[config.mk]
export PLATFORM = ihp-sg13g2
export DESIGN_NAME = game_input_conditioner_flat
export DESIGN_NICKNAME = d
export VERILOG_FILES = /design/src/rtl/game_input_conditioner_if.sv /design/src/rtl/game_input_conditioner.sv /design/src/flat_wrapper.sv
export SDC_FILE = /design/constraint.sdc
export NUM_CORES = 1
export LEC_CHECK = 0
export BUFFER_PORTS_ARGS = -buffer_cell sg13g2_buf_2
export CAP_MARGIN = 20
export CORE_MARGIN = 20
export CORE_UTILIZATION = 50
export CTS_CLUSTER_SIZE = 6
export DETAILED_ROUTE_END_ITERATION = 10
export PLACE_DENSITY_LB_ADDON = 0.1
export SYNTH_ARGS = -nofsm -noshare
export SYNTH_HDL_FRONTEND = slang
export SYNTH_SLANG_ARGS = --single-unit
[constraint.sdc]
create_clock -name CLK -period 1.7 [get_ports CLK]
set_input_delay 0.085 -clock CLK [delete_from_list [all_inputs] [get_ports CLK]]
set_output_delay 0.085 -clock CLK [all_outputs]
set_load 0.005 [all_outputs]
[src/rtl/game_input_conditioner_if.sv]
// Bundles the raw button/switch inputs and the conditioned outputs of the game input conditioner.
// Latency: none; signal container only.
// Backpressure: none; all outputs are levels or single-cycle pulses.
interface game_input_conditioner_if;
    logic left_raw;
    logic right_raw;
    logic next_raw;
    logic clear_raw;
    logic control_raw;
    logic control;
    logic left_level;
    logic right_level;
    logic left_pulse;
    logic right_pulse;
    logic next_pulse;
    logic clear_pulse;

    // Stimulus side: drives the raw inputs and observes the conditioned outputs.
    modport master (
        output left_raw, right_raw, next_raw, clear_raw, control_raw,
        input  control, left_level, right_level, left_pulse, right_pulse, next_pulse, clear_pulse
    );

    // Conditioner side.
    modport slave (
        input  left_raw, right_raw, next_raw, clear_raw, control_raw,
        output control, left_level, right_level, left_pulse, right_pulse, next_pulse, clear_pulse
    );
endinterface

[src/rtl/game_input_conditioner.sv]
// Synchronises, debounces and converts raw buttons/switch into levels, press pulses and paddle auto-repeat.
// Latency: a stable raw level first sampled at edge k appears on outputs at edge k + 2 + DEBOUNCE_CYCLES.
// Backpressure: none; pulses are single-cycle and registered, consumers must sample every cycle.
module game_input_conditioner #(
    parameter int DEBOUNCE_CYCLES = 500000,
    parameter int REPEAT_DELAY    = 25000000,
    parameter int REPEAT_RATE     = 4000000
) (
    input logic                    CLK,
    input logic                    rst_n,
    game_input_conditioner_if.slave io
);
    // Input index map: 0 left, 1 right, 2 next, 3 clear, 4 control.
    localparam int NIN  = 5;
    localparam int DW   = $clog2(DEBOUNCE_CYCLES) + 1;
    localparam int RMAX = (REPEAT_DELAY > REPEAT_RATE) ? REPEAT_DELAY : REPEAT_RATE;
    localparam int RW   = $clog2(RMAX) + 1;

    typedef enum logic [1:0] {IDLE, DELAY, REPEAT, LOCK} paddle_state_t;

    logic [NIN-1:0] raw;
    logic [NIN-1:0] sync1;
    logic [NIN-1:0] sync2;
    logic [NIN-1:0] db;
    logic [NIN-1:0] lvl;
    logic [NIN-1:0] press;
    logic [NIN-1:0] rls;
    logic [DW-1:0]  cnt [NIN];

    paddle_state_t  st_q [2];
    paddle_state_t  st_d [2];
    logic [RW-1:0]  rc_q [2];
    logic [RW-1:0]  rc_d [2];
    logic [1:0]     pad_pulse_d;
    logic [1:0]     pad_pulse_q;
    logic           next_pulse_q;
    logic           clear_pulse_q;

    assign raw = {io.control_raw, io.clear_raw, io.next_raw, io.right_raw, io.left_raw};

    // Edges of the debounced level, taken against its one-cycle-delayed registered copy.
    assign press = db & ~lvl;
    assign rls   = ~db & lvl;

    // Two-flop synchroniser for every raw input.
    always_ff @(posedge CLK or negedge rst_n) begin
        if (!rst_n) begin
            sync1 <= '0;
            sync2 <= '0;
        end else begin
            sync1 <= raw;
            sync2 <= sync1;
        end
    end

    // Debouncer: a differing value must persist DEBOUNCE_CYCLES cycles before db follows it.
    always_ff @(posedge CLK or negedge rst_n) begin
        if (!rst_n) begin
            db  <= '0;
            lvl <= '0;
            for (int i = 0; i < NIN; i++) cnt[i] <= '0;
        end else begin
            lvl <= db;
            for (int i = 0; i < NIN; i++) begin
                if (sync2[i] == db[i]) begin
                    cnt[i] <= '0;
                end else if (cnt[i] == DW'(DEBOUNCE_CYCLES - 1)) begin
                    db[i]  <= ~db[i];
                    cnt[i] <= '0;
                end else begin
                    cnt[i] <= cnt[i] + DW'(1);
                end
            end
        end
    end

    // Paddle FSM state and repeat counter registers.
    always_ff @(posedge CLK or negedge rst_n) begin
        if (!rst_n) begin
            for (int k = 0; k < 2; k++) begin
                st_q[k] <= IDLE;
                rc_q[k] <= '0;
            end
        end else begin
            for (int k = 0; k < 2; k++) begin
                st_q[k] <= st_d[k];
                rc_q[k] <= rc_d[k];
            end
        end
    end

    // Paddle next-state: the other key's raw debounced level (not the delayed copy) drives the lock,
    // so two presses landing in the same cycle lock each other out.
    always_comb begin
        pad_pulse_d = '0;
        for (int k = 0; k < 2; k++) begin
            st_d[k] = st_q[k];
            rc_d[k] = rc_q[k];
            if (rls[k]) begin
                st_d[k] = IDLE;
                rc_d[k] = '0;
            end else begin
                case (st_q[k])
                    IDLE: begin
                        if (press[k]) begin
                            rc_d[k] = '0;
                            if (db[1-k]) begin
                                st_d[k] = LOCK;
                            end else begin
                                st_d[k]        = DELAY;
                                pad_pulse_d[k] = 1'b1;
                            end
                        end
                    end
                    DELAY: begin
                        if (db[1-k]) begin
                            st_d[k] = LOCK;
                            rc_d[k] = '0;
                        end else if (rc_q[k] == RW'(REPEAT_DELAY - 1)) begin
                            st_d[k]        = REPEAT;
                            rc_d[k]        = '0;
                            pad_pulse_d[k] = 1'b1;
                        end else begin
                            rc_d[k] = rc_q[k] + RW'(1);
                        end
                    end
                    REPEAT: begin
                        if (db[1-k]) begin
                            st_d[k] = LOCK;
                            rc_d[k] = '0;
                        end else if (rc_q[k] == RW'(REPEAT_RATE - 1)) begin
                            rc_d[k]        = '0;
                            pad_pulse_d[k] = 1'b1;
                        end else begin
                            rc_d[k] = rc_q[k] + RW'(1);
                        end
                    end
                    default: begin
                        rc_d[k] = '0;
                    end
                endcase
            end
        end
    end

    // Registered pulse outputs; clear takes priority over a simultaneous next press.
    always_ff @(posedge CLK or negedge rst_n) begin
        if (!rst_n) begin
            pad_pulse_q   <= '0;
            next_pulse_q  <= 1'b0;
            clear_pulse_q <= 1'b0;
        end else begin
            pad_pulse_q   <= pad_pulse_d;
            next_pulse_q  <= press[2] & ~press[3];
            clear_pulse_q <= press[3];
        end
    end

    assign io.left_level  = lvl[0];
    assign io.right_level = lvl[1];
    assign io.control     = lvl[4];
    assign io.left_pulse  = pad_pulse_q[0];
    assign io.right_pulse = pad_pulse_q[1];
    assign io.next_pulse  = next_pulse_q;
    assign io.clear_pulse = clear_pulse_q;
endmodule

[src/flat_wrapper.sv]
// flat-port wrapper written by rule: the top's interface ports become plain ports
module game_input_conditioner_flat 
#(
    parameter int DEBOUNCE_CYCLES = 500000,
    parameter int REPEAT_DELAY    = 25000000,
    parameter int REPEAT_RATE     = 4000000
)
  (CLK, rst_n, io_left_raw, io_right_raw, io_next_raw, io_clear_raw, io_control_raw, io_control, io_left_level, io_right_level, io_left_pulse, io_right_pulse, io_next_pulse, io_clear_pulse);
  game_input_conditioner_if io_i ();
  input logic CLK;
  input logic rst_n;
  input wire logic [$bits(io_i.left_raw)-1:0] io_left_raw;
  input wire logic [$bits(io_i.right_raw)-1:0] io_right_raw;
  input wire logic [$bits(io_i.next_raw)-1:0] io_next_raw;
  input wire logic [$bits(io_i.clear_raw)-1:0] io_clear_raw;
  input wire logic [$bits(io_i.control_raw)-1:0] io_control_raw;
  output wire logic [$bits(io_i.control)-1:0] io_control;
  output wire logic [$bits(io_i.left_level)-1:0] io_left_level;
  output wire logic [$bits(io_i.right_level)-1:0] io_right_level;
  output wire logic [$bits(io_i.left_pulse)-1:0] io_left_pulse;
  output wire logic [$bits(io_i.right_pulse)-1:0] io_right_pulse;
  output wire logic [$bits(io_i.next_pulse)-1:0] io_next_pulse;
  output wire logic [$bits(io_i.clear_pulse)-1:0] io_clear_pulse;
  assign io_i.left_raw = io_left_raw;
  assign io_i.right_raw = io_right_raw;
  assign io_i.next_raw = io_next_raw;
  assign io_i.clear_raw = io_clear_raw;
  assign io_i.control_raw = io_control_raw;
  assign io_control = io_i.control;
  assign io_left_level = io_i.left_level;
  assign io_right_level = io_i.right_level;
  assign io_left_pulse = io_i.left_pulse;
  assign io_right_pulse = io_i.right_pulse;
  assign io_next_pulse = io_i.next_pulse;
  assign io_clear_pulse = io_i.clear_pulse;
  game_input_conditioner #(.DEBOUNCE_CYCLES(DEBOUNCE_CYCLES), .REPEAT_DELAY(REPEAT_DELAY), .REPEAT_RATE(REPEAT_RATE)) u_core (.CLK(CLK), .rst_n(rst_n), .io(io_i));
endmodule
==> metrics, run 1 <==
GRT overflow=0; top cell type by total area after synthesis=dfrbpq_1; first-pass GRT wire length=41360 µm; Core Region=32320 µm²; sequential share of the synthesized area=53.17%; Peak VDD IR=9.014 mV; Min Hold Slack=0.1762 ns; status=finished with violations; Synth cell types=34; Most used DFF post-synth=dfrbpq_1; pwr/cell area=553.2 nW/µm²; routed wire length=24550 µm; Synth warnings=1; most common library cells after synthesis=180 x dfrbpq_1, 142 x nor2_1, 70 x nand2_1; endpoint class of the critical path=flop; CP max stage cell=nor4_1; final max-slew violation count=0; critical-path maximum fanout=8; mean post-synth cell area=17.06 µm²; Final Cycle Share=91.24%; crit-path max cell delay=0.29 ns; xor/xnor share of the synthesized area=8.753%; Final min period=1.551 ns; GRT Total Usage=6.883%; largest family of logic cells by synthesized area=simple AND/OR/NAND/NOR gates; area of the multi-input gates=6982 µm²; Final nets=1036; Worst Hold Class=primary input to flop; worst-margin pin slew=0.4351 ns; H-tree Lvls=5; Antenna diodes=0; multiplexer share of the synthesized area=0.8753%; Syn Nets=979; Setup crit start kind=flop; Fin. Hold Viols=0; fill count=1692; Crit Path Category=flop to flop; die width=222.1 µm; io pins=14; LEAKAGE=988.4 nW; skew final=0.007517 ns; normalized max-slew margin=82.65%; post-route ant nets=0; Final GP Congestion=0.4642; max-fanout violation count=1; setup TNS=0 ns; Final setup violation count=0; Clk Latency, worst-skew pair=0.37 ns; CTS Buffer Depth=3; initial antenna violation count=0; clk root buf=buf_8; DR vias=6721; post-DP HPWL=17860 µm; clock slew at reported path FFs=0.03 ns; fraction of layout cells with a size suffix above 1=7.796%; TAP cells=0; final core utilization=56.28%; post-DR wirelength/cell=23.63 µm; simple-gate area share of the yosys netlist=24.55%; clock sinks=180; via/cell ratio=6.469; f_max=644.7 MHz; DRC Markers=0; Initial DRC Count=340; Worst R2R Setup Slack=0.15 ns; failing checks=fanout limit; largest net degree at the start of global routing=17; most area-consuming cells after synthesis=dfrbpq_1 53%, nor2_1 6.2%, xnor2_1 4.6%; height of the die=222.1 µm; FP Rows=47; drt pass-1 iters=4; Initial Util=51.31%; WP data required=1.95 ns; Yosys reg bits=180; Die ar.=49340 µm²; Compound-Gate Fraction of Synth Area=7.855%; Register Area=8818 µm²; Area Growth Syn to Fin=9.683%; RSZ-0062 raised after global routing=no; Max Cap Viol=0; TritonCTS clock tree=built; Synth Cell Area=16580 µm²; vias in the first global route=6927; crit-path cells=nand2b_1, nor4_1, nand4_1, a22oi_1, buf_2, o21ai_1, a21o_1; WP data arrival=1.80 ns; Post-Synthesis Cells=972; Num CTS Buffers=49; most common cell in the netlist=dfrbpq_1; top-area cell type share of the netlist area=53.17%; port bufs=13
## path summary, 6_finish.rpt
| check | depth (start not counted) | from | to |
|---|---|---|---|
| min in group asynchronous | 2 | rst_n | u_core.sync1[3] |
| min | 2 | io_next_raw | u_core.sync1[2] |
| max | 7 | u_core.rc_q[44] | u_core.rc_q[42] |
| min reg2reg | 0 | u_core.sync1[1] | u_core.sync2[1] |
| max reg2reg | 7 | u_core.rc_q[44] | u_core.rc_q[42] |
| max in group asynchronous | 4 | rst_n | u_core.cnt[3] |
## area by class of cell
class	count	area share (%)
inverter	28	0.8379
sequential	180	48.48
timing repair buffer	80	3.671
multi-input combinational	690	38.38
clock buffer	49	8.269
clock inverter	12	0.3591
## cell usage in the layout, fill, tap and decap left out, drive strengths merged, types with 11 or more instances in the layout
cell type | synthesis | routed
a21o | 32 | 32
nor4 | 26 | 26
nor3 | 38 | 38
dfrbpq | 180 | 180
inv | 28 | 40
or2 | 11 | 11
nand3 | 46 | 46
nor2b | 12 | 12
nand2 | 70 | 70
xor2 | 48 | 48
and4 | 20 | 20
xnor2 | 52 | 52
buf | 74 | 123
a21oi | 27 | 27
nor2 | 143 | 143
o21ai | 61 | 61
nand4 | 37 | 37
and2 | 23 | 23
nand2b | 18 | 18
## sequential cells by signal, summed over array words and instances, names as in the netlist
register,cells
u_core.sync1,5
u_core.rc_q,52
u_core.io.next_pulse,1
u_core.io.clear_pulse,1
u_core.lvl,5
u_core.sync2,5
u_core.st_q,4
u_core.db,5
u_core.cnt,100
u_core.pad_pulse_q,2
## routing by layer
layer / global-route usage, % / routed length, µm / up-vias
Metal1: - / - / 3562
Metal2: 17.79 / 13870 / 3072
Metal3: 10.51 / 10340 / 85
Metal4: 0.01797 / 337 / 2
Metal5: 0 / 14 / -
## power breakdown
| part | switching, mW | internal (mW) | total (mW) |
|---|---|---|---|
| logic | 0.0910 | 0.0426 | 0.134 |
| clock network | 1.33 | 2.81 | 4.14 |
| registers | 0.0221 | 5.77 | 5.79 |
| total | 1.44 | 8.62 | 10.1 |
## logic make-up (layout without fill, tap and decap cells)
kind of cell / Yosys count / after routing
DFF: 180 / 180
and+or+nand+nor: 455 / 455
xor gates and xnor gates: 100 / 100
AOI/OAI and AO/OA: 127 / 127
buffers and inverters: 102 / 169
muxes: 8 / 8
## critical path, delay by kind of cell, from the launching register on
| kind | cells | cell delay [ns] |
|---|---|---|
| AND/OR/NAND/NOR | 3 | 0.61 |
| AO/OA/AOI/OAI | 3 | 0.41 |
| flip-flops | 1 | 0.24 |
| buffers and inverters | 1 | 0.18 |
## metrics by stage
stage	cell area, µm²	total power [mW]	setup slack (ns)	instances
final	18190	10.06	0.1489	1039
after floorplan	16580	5.881	0.3369	972
after CTS	18160	10.14	0.08803	1037
after global routing	18190	10.34	0.01292	1039
after detailed placement	16500	5.968	0.09284	970
after global placement	16500	5.962	0.1714	970
## what timing repair did
item / CTS / global route
setup buffers: 0 / 2
resized for setup: 0 / 1
endpoints found under the hold margin: 6 / 0
hold buffers: 6 / 0
setup endpoints to repair: 0 / 5
No activity file was read; power rests on OpenSTA's default activity.
==> run 2, diff against run 1 <==
--- a/config.mk
+++ b/config.mk
@@ -11,7 +11,7 @@
 export CORE_UTILIZATION = 50
 export CTS_CLUSTER_SIZE = 6
 export DETAILED_ROUTE_END_ITERATION = 10
-export PLACE_DENSITY_LB_ADDON = 0.1
+export PLACE_DENSITY = 0.79
 export SYNTH_ARGS = -nofsm -noshare
 export SYNTH_HDL_FRONTEND = slang
 export SYNTH_SLANG_ARGS = --single-unit
==> metrics, run 2 (synthesis results as in run 1) <==
Setup crit start kind=flop; post-route cell area=18230 µm² (+0.21%); Register Area=8818 µm² (unchanged); f_max=634.7 MHz (-1.5%); LEAKAGE=986.5 nW (-0.20%); fill count=1674 (-1.1%); failing checks=fanout limit; Final nets=1042 (+0.58%); FF-to-FF path depth=7 (unchanged); skew final=0.01651 ns (+0.008996 ns); Die ar.=49340 µm² (unchanged); most common library cell in the layout ignoring fill and taps=dfrbpq_1; Min Hold Slack=0.1716 ns (-0.004665 ns); max-fanout violation count=1 (unchanged); critical-path maximum fanout=8 (unchanged); Final GP Congestion=0.4574 (-1.5%); Num CTS Buffers=49 (unchanged); Worst Hold Class=primary input to flop; die width=222.1 µm (unchanged); DP Area=16540 µm² (+0.29%); Clk Latency, worst-skew pair=0.38 ns (about the same); post-CTS sizing=0 (unchanged); drt pass-1 iters=5 (+1); final max-slew violation count=0 (unchanged); Fin. Hold Viols=0 (unchanged); Pwr Total=10.05 mW (about the same); clock slew at reported path FFs=0.03 ns (about the same); setup TNS=0 ns (unchanged); Area Growth Syn to Fin=9.913%; RSZ-0062 raised after global routing=no; initial antenna violation count=0 (unchanged); Initial DRC Count=325 (-4.4%); worst-margin pin slew=0.4095 ns (-0.02560 ns); DRC Markers=0 (unchanged); Worst R2R Setup Slack=0.12 ns (-0.02 ns); Largest Register=u_core.cnt; Peak VDD IR=6.015 mV (-33%); Worst Setup SP=u_core.rc_q[44]; Max Cap Viol=0 (unchanged); R2R Path End=u_core.rc_q[42]; commonest cells after routing, fill and taps aside=180 x dfrbpq_1, 142 x nor2_1, 70 x nand2_1; WP data required=1.95 ns (about the same); GRT overflow=0 (unchanged); via/cell ratio=6.379 (-1.4%); GRT Total Usage=6.489% (-0.39 points); H-tree Lvls=5 (unchanged); clk root buf=buf_8; worst reg2reg startpoint=u_core.rc_q[44]; Initial Util=51.31% (unchanged); Top Registers=u_core.cnt (100), u_core.rc_q (52); normalized max-slew margin=83.67% (+1.0 points); post-DP HPWL=16440 µm (-8.0%); Final min period=1.575 ns (+0.02436 ns); TritonCTS clock tree=built; DR vias=6666 (-0.82%); routed wire length=23240 µm (-5.3%); CTS Buffer Depth=3 (unchanged); fraction of layout cells with a size suffix above 1=7.943% (+0.15 points); Core Region=32320 µm² (unchanged); vias in the first global route=6895 (-0.46%); FP Rows=47 (unchanged); clock sinks=180 (unchanged); area of the multi-input gates=6971 µm² (-0.16%); critical path endpoint=u_core.rc_q[42]; first-pass GRT wire length=39680 µm (-4.1%); post-DR wirelength/cell=22.24 µm (-5.9%); status=finished with violations; Crit Path Category=flop to flop; post-route ant nets=0 (unchanged); largest net degree at the start of global routing=17 (unchanged); endpoint class of the critical path=flop; port bufs=13 (unchanged); Antenna diodes=0 (unchanged); height of the die=222.1 µm (unchanged); Final setup violation count=0 (unchanged); WP data arrival=1.83 ns (+0.03 ns); pwr/cell area=551.6 nW/µm² (-0.29%); pre-CTS setup slack=0.1420 ns (+0.04920 ns); TAP cells=0 (unchanged); worst setup margin=0.1245 ns (-0.02436 ns); io pins=14 (unchanged); Final Cycle Share=92.67% (+1.4 points); max reg flops=100 (unchanged)
[run 2: cell count changes in the layout (fill, tap and decap cells not counted), sizes merged]
cell / previous run / this run
buf: 123 / 129
[run 2: stage by stage]
step,instances,utilization (%)
2_1_floorplan,972,-
3_3_place_gp,976,51.19
3_5_place_dp,976,51.19
4_1_cts,1043,56.35
5_1_grt,1045,56.40
6_report,1045,56.40
[run 2: critical path: stages, from the launching register on]
cell and delay, ns:
dfrbpq_1 0.24, nand2b_1 0.08, nor4_1 0.32, nand4_1 0.23, a22oi_1 0.16, buf_1 0.19
o21ai_1 0.10, a21o_1 0.13
[run 2: power by group]
group	internal [mW]	switching (mW)
Clock	2.81	1.31
Combinational	0.0435	0.0913
Sequential	5.77	0.0235
[run 2: worst min path at each step]
stage / startpoint / to / slack, ns / cells after the start
after CTS: io_left_raw / u_core.sync1[0] / 0.16 / 2
after global routing: io_next_raw / u_core.sync1[2] / 0.12 / 2
after detailed placement: io_control_raw / u_core.sync1[4] / 0.18 / 1
final: io_next_raw / u_core.sync1[2] / 0.17 / 2
after global placement: io_clear_raw / u_core.sync1[3] / 0.18 / 1
after floorplan: io_left_raw / u_core.sync1[0] / 0.12 / 0
[run 2: what timing repair did]
item	4_1_cts	5_1_grt
endpoints found under the setup margin	0	2
hold endpoints to repair	8	0
hold buffers	6	0
setup buffers	0	2
[run 2: area by class of cell]
cell class | count | share of cell area, %
timing repair buffer | 86 | 3.932
sequential | 180 | 48.38
inverter | 28 | 0.8362
multi-input combinational | 690 | 38.24
clock buffer | 49 | 8.252
clock inverter | 12 | 0.3584
[run 2: routing by layer]
metal,wire length [µm],GRT usage [%]
Metal2,13100,16.53
Metal3,9680,10.09
Metal4,452,0.01797
Metal5,5,0
==> run 3, diff against run 2 <==
--- a/config.mk
+++ b/config.mk
@@ -11,7 +11,7 @@
 export CORE_UTILIZATION = 50
 export CTS_CLUSTER_SIZE = 6
 export DETAILED_ROUTE_END_ITERATION = 10
-export PLACE_DENSITY = 0.79
+export PLACE_DENSITY = 0.68
 export SYNTH_ARGS = -nofsm -noshare
 export SYNTH_HDL_FRONTEND = slang
 export SYNTH_SLANG_ARGS = --single-unit
==> metrics, run 3 (synthesis results as in run 1) <==
status=finished with violations; failing checks=fanout limit; post-route cell area=18220 µm² (about the same); Final GP Congestion=0.4607 (+0.72%); Initial Util=51.31% (unchanged); Metal3 Usage GRT=10.21% (+0.11 points); clock sinks=180 (unchanged); post-route ant nets=0 (unchanged); GR peak layer=Metal2; Final setup violation count=0 (unchanged); clk root buf=buf_8; io pins=14 (unchanged); Initial DRC Count=331 (+1.8%); Die ar.=49340 µm² (unchanged); DR vias=6557 (-1.6%); drt pass-1 iters=4 (-1); Largest Register=u_core.cnt; port bufs=13 (unchanged); TAP cells=0 (unchanged); Fin. Hold Viols=0 (unchanged); endpoint class of the critical path=flop; f_max=641.6 MHz (+1.1%); initial antenna violation count=0 (unchanged); pre-CTS setup slack=0.1569 ns (+0.01484 ns); clock slew at reported path FFs=0.03 ns (about the same); critical-path maximum fanout=7 (-1); H-tree Lvls=5 (unchanged); vias in the first global route=6661 (-3.4%); normalized max-slew margin=83.27% (-0.39 points); FP Rows=47 (unchanged); Core Region=32320 µm² (unchanged); post-DR wirelength/cell=22.07 µm (-0.73%); post-DP HPWL=16270 µm (-1.0%); Register Area=8818 µm² (unchanged); Setup crit start kind=flop; fraction of layout cells with a size suffix above 1=8.038% (+0.096 points); skew final=0.007196 ns (-0.009317 ns); TritonCTS clock tree=built; CTS Buffer Depth=3 (unchanged); Final min period=1.559 ns (-0.01693 ns); DP Area=16570 µm² (+0.15%); Top Registers=u_core.cnt (100), u_core.rc_q (52); Final Cycle Share=91.68% (-1.0 points); Pwr Total=10.07 mW (+0.14%); Crit Path Category=flop to flop; worst setup margin=0.1415 ns (+0.01693 ns); LEAKAGE=986.3 nW (about the same); most common library cell in the layout ignoring fill and taps=dfrbpq_1; commonest cells after routing, fill and taps aside=180 x dfrbpq_1, 142 x nor2_1, 70 x nand2_1; Area Growth Syn to Fin=9.869% (about the same); Antenna diodes=0 (unchanged); final max-slew violation count=0 (unchanged); final core utilization=56.37% (about the same); max reg flops=100 (unchanged); GRT overflow=0 (unchanged); die width=222.1 µm (unchanged); Worst Hold Class=primary input to asynchronous set/reset pin; largest net degree at the start of global routing=17 (unchanged); height of the die=222.1 µm (unchanged); pwr/cell area=552.6 nW/µm² (+0.18%); via/cell ratio=6.275 (-1.6%); Peak VDD IR=22.17 mV (+270%); WP data arrival=1.82 ns (about the same); Final nets=1042 (unchanged); Max Cap Viol=0 (unchanged); GRT Total Usage=6.424% (-0.065 points); RSZ-0062 raised after global routing=no; Num CTS Buffers=49 (unchanged); worst-margin pin slew=0.4194 ns (+0.009836 ns); routed wire length=23070 µm (-0.73%); first-pass GRT wire length=38610 µm (-2.7%); Clk Latency, worst-skew pair=0.38 ns (about the same); post-CTS sizing=0 (unchanged); max-fanout violation count=1 (unchanged); DRC Markers=0 (unchanged); Metal2 Use GR=16.11% (-0.42 points); area of the multi-input gates=6971 µm² (unchanged); fill count=1683 (+0.54%); setup TNS=0 ns (unchanged); grt Metal4 use=0% (-0.018 points); WP data required=1.96 ns (about the same)
-- run 3: cell types whose count changed in the layout (fill, tap and decap cells not counted) --
cell and change:
buf_2 +1, dlygate4sd3_1 -1
-- run 3: through the flow --
step                      instances  hold WS (ns)
after detailed placement        979        0.1766
after global routing           1045        0.1074
after floorplan                 972        0.1172
after CTS                      1045       0.09590
final                          1045       0.08979
after global placement          979        0.1757
-- run 3: worst paths after layout --
| kind | start | endpoint | slack [ns] | cells after the start |
|---|---|---|---|---|
| setup / recovery | u_core.rc_q[46] | u_core.rc_q[42] | 0.14 | 7 |
| hold / removal | rst_n | u_core.cnt[72] | 0.09 | 2 |
| setup reg to reg | u_core.rc_q[46] | u_core.rc_q[42] | 0.14 | 7 |
| hold reg to reg | u_core.sync1[1] | u_core.sync2[1] | 0.19 | 0 |
| max in group asynchronous | rst_n | u_core.rc_q[43] | 1.09 | 4 |
| min in group CLK | io_clear_raw | u_core.sync1[3] | 0.17 | 2 |
-- run 3: what timing repair did --
action	CTS	global route
setup buffers	0	0
endpoints found under the hold margin	5	0
hold buffers	5	0
-- run 3: power by group --
group | switching, mW | total [mW] | internal, mW
clock | 1.33 | 4.14 | 2.81
combinational | 0.0906 | 0.134 | 0.0430
sequential | 0.0218 | 5.79 | 5.77
-- run 3: layer usage --
layer   share of wire (%)  wire length, µm
Metal3                 44            10050
Metal4                1.4              312
Metal5                  0                0
Metal2                 55            12700
-- run 3: final cells by class --
type,instances,share of cell area (%)
Multi-Input combinational cell,690,38.26
Clock buffer,49,8.255
Inverter,28,0.8365
Timing Repair Buffer,86,3.894
Clock inverter,12,0.3585
Sequential cell,180,48.40
-- run 3: worst max-delay path: stages (launching register included) --
cell	delay (ns)
dfrbpq_1	0.24
nand4_1	0.22
nor4_1	0.19
nand4_1	0.18
a22oi_1	0.21
buf_1	0.19
o21ai_1	0.09
a21o_1	0.12
